### config.mk
export PLATFORM = ihp-sg13g2
export DESIGN_NAME = ula_result_serializer_flat
export DESIGN_NICKNAME = d
export VERILOG_FILES = /design/src/rtl/ula_result_serializer_pkg.sv /design/src/rtl/ula_result_serializer_if.sv /design/src/rtl/ula_result_serializer_fifo.sv /design/src/rtl/ula_result_serializer.sv /design/src/flat_wrapper.sv
export SDC_FILE = /design/constraint.sdc
export NUM_CORES = 1
export LEC_CHECK = 0
export BUFFER_PORTS_ARGS = -buffer_cell sg13g2_buf_2
export CAP_MARGIN = 10
export CORE_ASPECT_RATIO = 0.6
export CORE_MARGIN = 22
export CORE_UTILIZATION = 40
export CTS_BUF_LIST = sg13g2_buf_8
export DETAILED_ROUTE_END_ITERATION = 16
export PLACE_DENSITY = 0.7
export SLEW_MARGIN = 20
export SYNTH_ARGS = -nofsm -noshare
export SYNTH_HDL_FRONTEND = slang
export SYNTH_HIERARCHICAL = 1
export SYNTH_SLANG_ARGS = --single-unit
### constraint.sdc
create_clock -name clk -period 1.9 [get_ports clk]
set_clock_uncertainty 0.1 [all_clocks]
set_input_delay 0.38 -clock clk [delete_from_list [all_inputs] [get_ports clk]]
set_output_delay 0.38 -clock clk [all_outputs]
set_load 0.01 [all_outputs]
### src/rtl/ula_result_serializer_pkg.sv
// ============================================================================
// Module  : ula_pkg
// Purpose : Shared types for the ULA result serializer (result word, byte index).
// Rev     : 1.0  initial release
// ============================================================================
`default_nettype none

package ula_pkg;

    localparam int ULA_RESULT_W = 16;

    typedef struct packed {
        logic                    zero;
        logic [ULA_RESULT_W-1:0] result;
    } ula_result_t;

    typedef enum logic [1:0] {
        B0 = 2'd0,
        B1 = 2'd1,
        B2 = 2'd2
    } ula_byte_idx_e;

    // B2 carries the zero flag; it is only reached when the flag byte is enabled.
    function automatic logic [7:0] select_byte(input ula_result_t   word,
                                               input ula_byte_idx_e idx,
                                               input logic          lsb_first);
        logic [7:0] lo;
        logic [7:0] hi;
        lo = word.result[7:0];
        hi = word.result[15:8];
        case (idx)
            B0:      return lsb_first ? lo : hi;
            B1:      return lsb_first ? hi : lo;
            default: return {7'b0, word.zero};
        endcase
    endfunction

endpackage

`default_nettype wire

### src/rtl/ula_result_serializer_if.sv
// ============================================================================
// Module  : ula_result_serializer_if
// Purpose : Word-in / byte-out handshake bundle of the ULA result serializer.
// Rev     : 1.0  initial release
// ============================================================================
`default_nettype none

interface ula_result_serializer_if
    import ula_pkg::*;
#(
    parameter int DEPTH = 4
) ();

    logic                     in_valid;
    logic                     in_ready;
    logic [ULA_RESULT_W-1:0]  in_result;
    logic                     in_zero;
    logic                     out_valid;
    logic                     out_ready;
    logic [7:0]               out_byte;
    logic                     out_first;
    logic                     out_last;
    logic [$clog2(DEPTH):0]   level;

    modport master (
        output in_valid,
        input  in_ready,
        output in_result,
        output in_zero,
        input  out_valid,
        output out_ready,
        input  out_byte,
        input  out_first,
        input  out_last,
        input  level
    );

    modport slave (
        input  in_valid,
        output in_ready,
        input  in_result,
        input  in_zero,
        output out_valid,
        input  out_ready,
        output out_byte,
        output out_first,
        output out_last,
        output level
    );

endinterface

`default_nettype wire

### src/rtl/ula_result_serializer_fifo.sv
// ============================================================================
// Module  : ula_result_fifo
// Purpose : Synchronous FIFO of ula_result_t words with occupancy count.
// Rev     : 1.0  initial release
// ============================================================================
`default_nettype none

module ula_result_fifo
    import ula_pkg::*;
#(
    parameter int DEPTH = 4
) (
    input  wire logic                   clk,
    input  wire logic                   rst,
    input  wire logic                   i_push,
    input  wire ula_result_t            i_data,
    input  wire logic                   i_pop,
    output ula_result_t                 o_head,
    output logic                        o_full,
    output logic                        o_empty,
    output logic [$clog2(DEPTH):0]      o_level
);

    localparam int                 C_AW   = $clog2(DEPTH);
    localparam logic [C_AW:0]      C_FULL = (C_AW + 1)'(DEPTH);

    ula_result_t        r_mem [DEPTH];
    logic [C_AW-1:0]    r_wr_ptr;
    logic [C_AW-1:0]    r_rd_ptr;
    logic [C_AW:0]      r_level;

    logic               w_push;
    logic               w_pop;

    assign o_full  = (r_level == C_FULL);
    assign o_empty = (r_level == '0);
    assign o_level = r_level;
    assign o_head  = r_mem[r_rd_ptr];

    assign w_push = i_push && !o_full;
    assign w_pop  = i_pop  && !o_empty;

    // DEPTH is a power of two, so the pointers wrap by natural overflow.
    always_ff @(posedge clk or posedge rst) begin
        if (rst) begin
            r_wr_ptr <= '0;
            r_rd_ptr <= '0;
            r_level  <= '0;
        end else begin
            if (w_push) r_wr_ptr <= r_wr_ptr + 1'b1;
            if (w_pop)  r_rd_ptr <= r_rd_ptr + 1'b1;
            case ({w_push, w_pop})
                2'b10:   r_level <= r_level + 1'b1;
                2'b01:   r_level <= r_level - 1'b1;
                default: r_level <= r_level;
            endcase
        end
    end

    always_ff @(posedge clk) begin
        if (w_push) r_mem[r_wr_ptr] <= i_data;
    end

endmodule

`default_nettype wire

### src/rtl/ula_result_serializer.sv
// ============================================================================
// Module  : ula_result_serializer
// Purpose : Buffers 16-bit ULA results and emits them as byte sequences.
//           Define ULA_SER_FLAG_BYTE_EN to append a zero-flag byte per word.
// Rev     : 1.0  initial release
// ============================================================================
`default_nettype none

module ula_result_serializer
    import ula_pkg::*;
#(
    parameter int DEPTH     = 4,
    parameter bit LSB_FIRST = 1'b1
) (
    input  wire logic                   clk,
    input  wire logic                   rst,
    ula_result_serializer_if.slave      bus
);

`ifdef ULA_SER_FLAG_BYTE_EN
    localparam ula_byte_idx_e C_LAST_IDX = B2;
`else
    localparam ula_byte_idx_e C_LAST_IDX = B1;
`endif

    ula_byte_idx_e              r_idx;

    ula_result_t                w_in_word;
    ula_result_t                w_head;
    logic                       w_full;
    logic                       w_empty;
    logic [$clog2(DEPTH):0]     w_level;
    logic                       w_out_valid;
    logic                       w_in_ready;
    logic                       w_push;
    logic                       w_fire;
    logic                       w_is_last;
    logic                       w_pop;

    assign w_in_word.zero   = bus.in_zero;
    assign w_in_word.result = bus.in_result;

    // in_ready depends only on occupancy and reset, never on out_ready.
    assign w_in_ready  = !rst && !w_full;
    assign w_out_valid = !w_empty;
    assign w_push      = bus.in_valid && w_in_ready;
    assign w_fire      = w_out_valid && bus.out_ready;
    assign w_is_last   = (r_idx == C_LAST_IDX);
    assign w_pop       = w_fire && w_is_last;

    ula_result_fifo #(
        .DEPTH   (DEPTH)
    ) u_fifo (
        .clk     (clk),
        .rst     (rst),
        .i_push  (w_push),
        .i_data  (w_in_word),
        .i_pop   (w_pop),
        .o_head  (w_head),
        .o_full  (w_full),
        .o_empty (w_empty),
        .o_level (w_level)
    );

    always_ff @(posedge clk or posedge rst) begin
        if (rst) begin
            r_idx <= B0;
        end else if (w_fire) begin
            if (w_is_last) begin
                r_idx <= B0;
            end else begin
                case (r_idx)
                    B0:      r_idx <= B1;
                    B1:      r_idx <= B2;
                    default: r_idx <= B0;
                endcase
            end
        end
    end

    assign bus.in_ready  = w_in_ready;
    assign bus.out_valid = w_out_valid;
    // Gate with out_valid so the unreset FIFO storage never shows up on out_byte.
    assign bus.out_byte  = w_out_valid ? select_byte(w_head, r_idx, LSB_FIRST) : 8'h00;
    assign bus.out_first = (r_idx == B0);
    assign bus.out_last  = w_is_last;
    assign bus.level     = w_level;

endmodule

`default_nettype wire
### src/flat_wrapper.sv
// flat-port wrapper written by rule: the top's interface ports become plain ports
module ula_result_serializer_flat import ula_pkg::*;
#(
    parameter int DEPTH     = 4,
    parameter bit LSB_FIRST = 1'b1
)
  (clk, rst, bus_in_valid, bus_in_ready, bus_in_result, bus_in_zero, bus_out_valid, bus_out_ready, bus_out_byte, bus_out_first, bus_out_last, bus_level);
  ula_result_serializer_if #(.DEPTH(DEPTH)) bus_i ();
  input  wire logic clk;
  input  wire logic rst;
  input wire logic [$bits(bus_i.in_valid)-1:0] bus_in_valid;
  output wire logic [$bits(bus_i.in_ready)-1:0] bus_in_ready;
  input wire logic [$bits(bus_i.in_result)-1:0] bus_in_result;
  input wire logic [$bits(bus_i.in_zero)-1:0] bus_in_zero;
  output wire logic [$bits(bus_i.out_valid)-1:0] bus_out_valid;
  input wire logic [$bits(bus_i.out_ready)-1:0] bus_out_ready;
  output wire logic [$bits(bus_i.out_byte)-1:0] bus_out_byte;
  output wire logic [$bits(bus_i.out_first)-1:0] bus_out_first;
  output wire logic [$bits(bus_i.out_last)-1:0] bus_out_last;
  output wire logic [$bits(bus_i.level)-1:0] bus_level;
  assign bus_i.in_valid = bus_in_valid;
  assign bus_in_ready = bus_i.in_ready;
  assign bus_i.in_result = bus_in_result;
  assign bus_i.in_zero = bus_in_zero;
  assign bus_out_valid = bus_i.out_valid;
  assign bus_i.out_ready = bus_out_ready;
  assign bus_out_byte = bus_i.out_byte;
  assign bus_out_first = bus_i.out_first;
  assign bus_out_last = bus_i.out_last;
  assign bus_level = bus_i.level;
  ula_result_serializer #(.DEPTH(DEPTH), .LSB_FIRST(LSB_FIRST)) u_core (.clk(clk), .rst(rst), .bus(bus_i));
endmodule
======== Yosys cells after proc, flatten, opt, wreduce, memory -nomap -nowiden ========
Memory sizes are Yosys's and may differ from the RTL's.
Index checks and enable logic that the tools add are counted.
cells by class
  multiplexer cells ....................... 7
  eq/ne operators ......................... 4
  divide/modulo/power cells ............... 0
  add/subtract/negate cells ............... 4
  shift operators ......................... 0
  bitwise operators ....................... 0
  reduce and logical (&&, ||, !) cells .... 12
  magnitude comparators ................... 0
  multiply operators ...................... 0
operators by type and width
  cell                                              number
  case mux 8 bit (2 select lines)                   1
  two-way mux 8 bit                                 1
  logical AND 1 bit                                 6
  case mux 3 bit (2 select lines)                   1
  adder 2 x 1 -> 2 bit, second input constant       2
  == test 2 x 1 -> 1 bit, second input constant     2
  adder 3 x 1 -> 3 bit, second input constant       1
  == test 3 bit, second input constant              1
  zero test 1 bit                                   3
  zero test 3 bit                                   1
  two-way mux 1 bit                                 3
  subtractor 3 x 1 -> 3 bit, second input constant  1
  == test 2 bit, second input constant              1
  zero test 2 bit                                   1
  two-way mux 2 bit                                 1
  nonzero test 2 bit                                1
word-level totals
  memory bits (read-only) ................. 0
  input bits .............................. 21
  output and inout bits ................... 15
  memories kept ........................... 1
  word-level logic and storage cells ...... 32
  memory bits (writable) .................. 68
  bits in latches ......................... 0
  register bits ........................... 9
memories
  memory               depth  width  rd ports  clocked after memory_dff  write ports  RTL line                          source
  u_core.u_fifo.r_mem  4      17     1         0                         1            ula_result_serializer_fifo.sv:27  ula_result_t r_mem [DEPTH];

======== Longest topological paths before layout ========
Gate-level depths: netlist (run 1).
  depth after elaboration ................. 7
  mapped depth ............................ 13
  mapped depth without buffers ............ 9

======== Cells and area by module ========
The synthesis (run 1) kept the hierarchy.
modules (own cells, without submodules)
  module                 cells each  sequential area each (µm²)  times used  area an instance (µm²)
  ula_result_fifo        215         3674.2                      1           6285.1
  ula_result_serializer  35          49.0                        1           368.3

======== Worst setup path after synthesis (run 1) ========
No wires, ideal clock.
  kind .................................... register -> register
  start ................................... register u_core.u_fifo.r_level[0], in the netlist u_core/u_fifo/o_level[0]
  end ..................................... memory u_core/u_fifo/r_mem[1][0] (netlist name)
  arrival ................................. 1369 ps
  cell stages (with the launch flop) ...... 14
  setup slack ............................. 310 ps
  path buffers ............................ 4
  required time ........................... 1678 ps
  setup time .............................. 122 ps
  clock period less this slack ............ 1590 ps
  path through ............................ dfrbpq_1 buf_16 nor2_2 nand2_2 inv_4 nor2_1 and2_1 buf_8 nand2_1 a21oi_2 nor2b_2 buf_8 buf_8 mux2_1
between the ends
  cells in the longest elaborated chain, start to end .. 7
ends and longest elaborated chain
  element                                  RTL line                          source
  start: declaration                       ula_result_serializer_fifo.sv:30  logic [C_AW:0] r_level;
  start signal: assignment                 ula_result_serializer_fifo.sv:53  2'b10: r_level <= r_level + 1'b1;
  start signal: assignment                 ula_result_serializer_fifo.sv:54  2'b01: r_level <= r_level - 1'b1;
  start signal: assignment                 ula_result_serializer_fifo.sv:55  default: r_level <= r_level;
  == test 3 bit                            ula_result_serializer_fifo.sv:35  assign o_full = (r_level == C_FULL);
  named net u_core.w_full                  ula_result_serializer.sv:30       logic w_full;
  zero test 1 bit                          ula_result_serializer.sv:44       assign w_in_ready = !rst && !w_full;
  logical AND 1 bit                        ula_result_serializer.sv:44
  named net bus_in_ready                   flat_wrapper.sv:12                output wire logic [$bits(bus_i.in_ready)-1:0] bus_in_ready;
  logical AND 1 bit                        ula_result_serializer.sv:46       assign w_push = bus.in_valid && w_in_ready;
  named net u_core.w_push                  ula_result_serializer.sv:35       logic w_push;
  logical AND 1 bit                        ula_result_serializer_fifo.sv:40  assign w_push = i_push && !o_full;
  two-way mux 1 bit                        ula_result_serializer_fifo.sv:61  if (w_push) r_mem[r_wr_ptr] <= i_data;
  two-way mux 1 bit (not written as such)  ula_result_serializer_fifo.sv:61
  end: declaration                         ula_result_serializer_fifo.sv:27
The timed path passes the listed nets, and every way through them passes these cells.

==> impl_metrics.tcl, run 1 <==
set metrics [dict create \
    avgSynthCellArea_um2 26.33 \
    cts.sinks 72 \
    netlist_instances 241 \
    worst_pin_slew_ns 0.2900 \
    taps 0 \
    die_area_mm2 0.02924 \
    insertion_delay_ns 0.23 \
    layout.nets 385 \
    grtUsageTotal 0.05031 \
    cts_setup_buffers 0 \
    min_path_type "flop to flop" \
    r2r_slack_ns 0.29 \
    pin_count 36 \
    cts_root_buf "buf_8" \
    antenna_cells 0 \
    max_freq_ghz 0.5741 \
    syn-cell-area_mm2 0.006345 \
    start_util 0.4138 \
    hpwl_um 7680 \
    fin_crit_ns 1.742 \
    power.internal_mw 4.897 \
    r2r_end "u_core/u_fifo/r_mem[1][5]" \
    grt_max_degree 17 \
    p_clk_frac 0.172 \
    r2r_start "u_core/u_fifo/o_level[0]" \
    port_buffers 34 \
    cts_buffers 17 \
    p_leak_nw 534.5 \
    via_count 2069 \
    path_class "flop to output port" \
    drt_iter0_drc 73 \
    r2r_cells 10 \
    swShare 0.2244 \
    endpoint_kind "output port" \
    grt_pass1_wl_um 15990 \
    worstSetupStartpoint "u_core/u_fifo/r_rd_ptr[0]" \
    cts_hold_repair.buffers 0 \
    wl_metal4_um 104 \
    route.metal3.wl_um 5112 \
    maxSlewViolCount 0 \
    arrival_ns 1.26 \
    num_rows 25 \
    drv_fanout 1 \
    clk_path_buf_depth 2 \
    grt_pass1_vias 2393 \
    switchingPower_mw 1.417 \
    drt-total-wl_um 10180 \
    violations "fanout limit" \
    syn2layout_area_growth_pct 17.36 \
    cts_resized 0 \
    path_clk_slew_ns 0.03 \
    cp-start-kind "flop" \
    seq_power_share 0.536 \
    drt.antenna.violating_nets 0 \
    antenna_found_initial 0 \
    cts_tree "done" \
    pwr-share-comb 0.292 \
    rsz0062_at_grt "false" \
    final_common_cell "dfrbpq_1" \
    endpoint "bus_out_byte[2]" \
    critPathMaxFanout 8 \
    wl_per_cell_um 27.52 \
    maxCapViolCount 0 \
    core_area_mm2 0.01533 \
    worst_hold_slack_ns 0.2106 \
    hold_viol 0 \
    drt-metal2-wl_um 4965 \
    drive_above_1_share 0.1973 \
    utilization 0.4857 \
    gp_congestion 0.4917 \
    worstPathRequired_ns 1.42 \
    yosysWarnings 5 \
    drt_first_pass_iters 4 \
    die_height_um 141.6 \
    fp.dieW_um 206.6 \
    setup_tns_ns 0 \
    p_per_area_mw_per_mm2 847.9 \
    ir_drop_mv 9.971 \
    finalCritPeriodShare 0.9168 \
    outcome "finished with violations" \
    grt.overflow.total 0 \
    htreeDepth 4 \
    layout_common_cells "dfrbpq_1 (72), tiehi (64), mux2_1 (59)" \
    relSlewSlack 0.8843 \
    via_per_inst 5.592 \
    drc_errors 0 \
    setup_viol 0 \
]
worst min path at each step:
| stage | end | from | cells past startpoint |
|---|---|---|---|
| 2_1_floorplan | u_core/u_fifo/r_wr_ptr[0] | u_core/u_fifo/r_wr_ptr[0] | 1 |
| 3_3_place_gp | u_core/u_fifo/r_wr_ptr[0] | u_core/u_fifo/r_wr_ptr[0] | 1 |
| 3_5_place_dp | u_core/u_fifo/r_wr_ptr[0] | u_core/u_fifo/r_wr_ptr[0] | 1 |
| 4_1_cts | u_core/u_fifo/r_wr_ptr[0] | u_core/u_fifo/r_wr_ptr[0] | 1 |
| 5_1_grt | u_core/u_fifo/r_wr_ptr[0] | u_core/u_fifo/r_wr_ptr[0] | 1 |
| 6_report | u_core/u_fifo/r_wr_ptr[0] | u_core/u_fifo/r_wr_ptr[0] | 1 |
metal layers:
metal | track usage | vias up | share of wire
Metal5 | 0 | - | 0
Metal1 | - | 1126 | -
Metal2 | 0.1108 | 926 | 0.49
Metal4 | 0 | 0 | 0.010
Metal3 | 0.09229 | 17 | 0.50
flip-flops by register name (all words and copies together) (netlist names):
register,flops
u_core/u_fifo/r_mem,64
u_core/u_fifo/o_level,3
u_core/u_fifo/r_rd_ptr,2
u_core/u_fifo/r_wr_ptr,2
u_core/r_idx,1
power by group through the flow:
stage / clock network [mW] / registers [mW] / logic, mW
finish: 1.09 / 3.38 / 1.85
global route: 1.17 / 3.46 / 1.99
CTS: 1.11 / 3.40 / 1.87
detailed placement: 0 / 3.42 / 1.85
global placement: 0 / 3.40 / 1.82
floorplan: 0 / 3.29 / 1.52
critical path: stages, from the launching register on:
cell	delay, ns
dfrbpq_1	0.28
buf_8	0.16
buf_8	0.10
mux4_1	0.24
nand2b_1	0.07
a21oi_1	0.08
buf_2	0.11
cell type report:
cell class              count  area, um^2
flip-flops and latches     72        3527
clock buffers              17       401.0
inverters                   5       32.66
repair buffers             58       547.9
tie cells                  64       464.5
clock inverters             8       43.55
fillers                   881        7885
multi-input cells         146        2429
stage by stage:
step           setup slack, ns  std cells  power [mW]  instance area, um^2
2_1_floorplan           0.3130        304       4.803                 6802
5_1_grt                0.06166        370       6.625                 7446
3_3_place_gp            0.2525        345       5.218                 7002
6_report                0.1580        370       6.314                 7446
4_1_cts                 0.1248        370       6.373                 7446
3_5_place_dp            0.2058        345       5.261                 7002
(Power assumes the default switching activity.)
==> run 2: changes to the inputs <==
--- a/config.mk
+++ b/config.mk
@@ -12,7 +12,7 @@
 export CORE_UTILIZATION = 40
 export CTS_BUF_LIST = sg13g2_buf_8
 export DETAILED_ROUTE_END_ITERATION = 16
-export PLACE_DENSITY = 0.7
+export PLACE_DENSITY = 0.69
 export SLEW_MARGIN = 20
 export SYNTH_ARGS = -nofsm -noshare
 export SYNTH_HDL_FRONTEND = slang
==> impl_metrics.tcl, run 2 (same netlist as run 1, synthesis figures left out) <==
set metrics [dict create \
    outcome "finished with violations" \
    violations "fanout limit" \
    layout.nets 386 \
    worstPathCellList "buf_2 -> mux4_1 -> nand2_1 -> a21oi_1 -> buf_2" \
    final_common_cell "dfrbpq_1" \
    num_rows 25 \
    setup_viol 0 \
    port_buffers 34 \
    cts_buffers 17 \
    power.internal_mw 4.899 \
    grt_pass1_vias 2438 \
    drv_fanout 1 \
    core_area_mm2 0.01533 \
    slowest_stage "dfrbpq_2" \
    die_area_mm2 0.02924 \
    worst_pin_slew_ns 0.2923 \
    route.metal3.wl_um 5057 \
    finalCritPeriodShare 0.8995 \
    grt.overflow.total 0 \
    finalPower_mw 6.325 \
    antenna_found_initial 0 \
    setup_slack_ns 0.1909 \
    grtUsageTotal 0.05051 \
    critPathMaxFanout 7 \
    fillers 860 \
    wl_per_cell_um 27.82 \
    crit_family "flip-flops" \
    fin_crit_ns 1.709 \
    via_count 2116 \
    hold_viol 0 \
    via_per_inst 5.704 \
    pwr-share-comb 0.289 \
    cts_root_buf "buf_8" \
    drive_above_1_share 0.1887 \
    drt-total-wl_um 10320 \
    largest_reg_flops 64 \
    arrival_ns 1.23 \
    drt-metal2-wl_um 5224 \
    fp.dieW_um 206.6 \
    pin_count 36 \
    start_util 0.4138 \
    syn2layout_area_growth_pct 17.41 \
    layout_common_cells "dfrbpq_1 (71), tiehi (64), mux2_1 (59)" \
    clk_path_buf_depth 2 \
    cts_tree "done" \
    grt_max_degree 17 \
    grt_pass1_wl_um 16100 \
    seq_power_share 0.540 \
    multiInputGateArea_mm2 0.002429 \
    drt_first_pass_iters 4 \
    worst-path-buf-inv 2 \
    stdcell_count 371 \
    p_per_area_mw_per_mm2 849.0 \
    drc_errors 0 \
    slowest_delay_ns 0.31 \
    maxSlewViolCount 0 \
    insertion_delay_ns 0.23 \
    cts.sinks 72 \
    placed_cells 346 \
    drt.antenna.violating_nets 0 \
    switchingPower_mw 1.426 \
    endpoint_kind "output port" \
    relSlewSlack 0.8834 \
    fin_area_mm2 0.007450 \
    antenna_cells 0 \
    place_area_mm2 0.007004 \
    cts_setup_buffers 0 \
    regArea_mm2 0.003529 \
    crit_top_cell "buf_2" \
    maxCapViolCount 0 \
    ir_drop_mv 6.486 \
    worstPathRequired_ns 1.42 \
    hpwl_um 7758 \
    path_class "flop to output port" \
    htreeDepth 4 \
    p_clk_frac 0.171 \
    drt_iter0_drc 109 \
    top_register "u_core/u_fifo/r_mem" \
    wl_metal4_um 40 \
    path_clk_slew_ns 0.03 \
    gp_congestion 0.4923 \
    min_path_type "flop to flop" \
    taps 0 \
    cp-start-kind "flop" \
    max_freq_ghz 0.5851 \
    setup_tns_ns 0 \
    p_leak_nw 540.3 \
    die_height_um 141.6 \
    swShare 0.2254 \
    rsz0062_at_grt "false" \
    dp_slack_ns 0.1901 \
]
run 2: area by class of cell:
class / instances / area share
inverters: 5 / 0.004384
clock inverters: 8 / 0.005845
multi-input cells: 146 / 0.3261
flip-flops and latches: 72 / 0.4737
repair buffers: 59 / 0.07379
tie cells: 64 / 0.06235
clock buffers: 17 / 0.05382
run 2: worst paths after layout:
path                                             end  slack [ns]  depth (start not counted)                      start
max                                  bus_out_byte[3]        0.19                          5  u_core/u_fifo/r_rd_ptr[0]
min                        u_core/u_fifo/r_mem[3][7]        0.22                          1  u_core/u_fifo/r_mem[3][7]
max reg2reg                u_core/u_fifo/r_mem[1][4]        0.26                         10   u_core/u_fifo/o_level[0]
max in group asynchronous   u_core/u_fifo/o_level[1]        1.23                          2                        rst
min in group asynchronous            u_core/r_idx[0]        0.29                          2                        rst
min reg2reg                u_core/u_fifo/r_mem[3][7]        0.22                          1  u_core/u_fifo/r_mem[3][7]
run 2: worst reg2reg max path: stages (launching register included):
cell and delay [ns]:
dfrbpq_1 0.23, nor2_2 0.08, nand2_2 0.07, inv_4 0.03, nor2_1 0.07, and2_1 0.14, nand2_1 0.08, a21oi_2 0.11
nor2b_2 0.16, buf_1 0.24, mux2_1 0.22
run 2: power groups by stage:
| stage | combinational [mW] | clock (mW) | sequential (mW) |
|---|---|---|---|
| 2_1_floorplan | 1.52 | 0 | 3.29 |
| 3_3_place_gp | 1.81 | 0 | 3.42 |
| 3_5_place_dp | 1.84 | 0 | 3.44 |
| 4_1_cts | 1.86 | 1.10 | 3.42 |
| 5_1_grt | 1.98 | 1.16 | 3.48 |
| 6_report | 1.83 | 1.08 | 3.41 |
run 2: through the flow:
stage,util,hold slack [ns]
2_1_floorplan,-,0.1778
3_3_place_gp,0.4568,0.1967
3_5_place_dp,0.4568,0.2101
4_1_cts,0.4858,0.2201
5_1_grt,0.4859,0.2256
6_report,0.4859,0.2171
run 2: repair_timing:
item,CTS,global route
resized for setup,0,1
hold buffers,0,0
setup endpoints to repair,0,3
run 2: layer usage:
layer | part of all wire | GRT usage | vias up
Metal3 | 0.49 | 0.09039 | 8
Metal1 | - | - | 1131
Metal5 | 0 | 0 | -
Metal2 | 0.51 | 0.1142 | 977
Metal4 | 0.0039 | 0 | 0
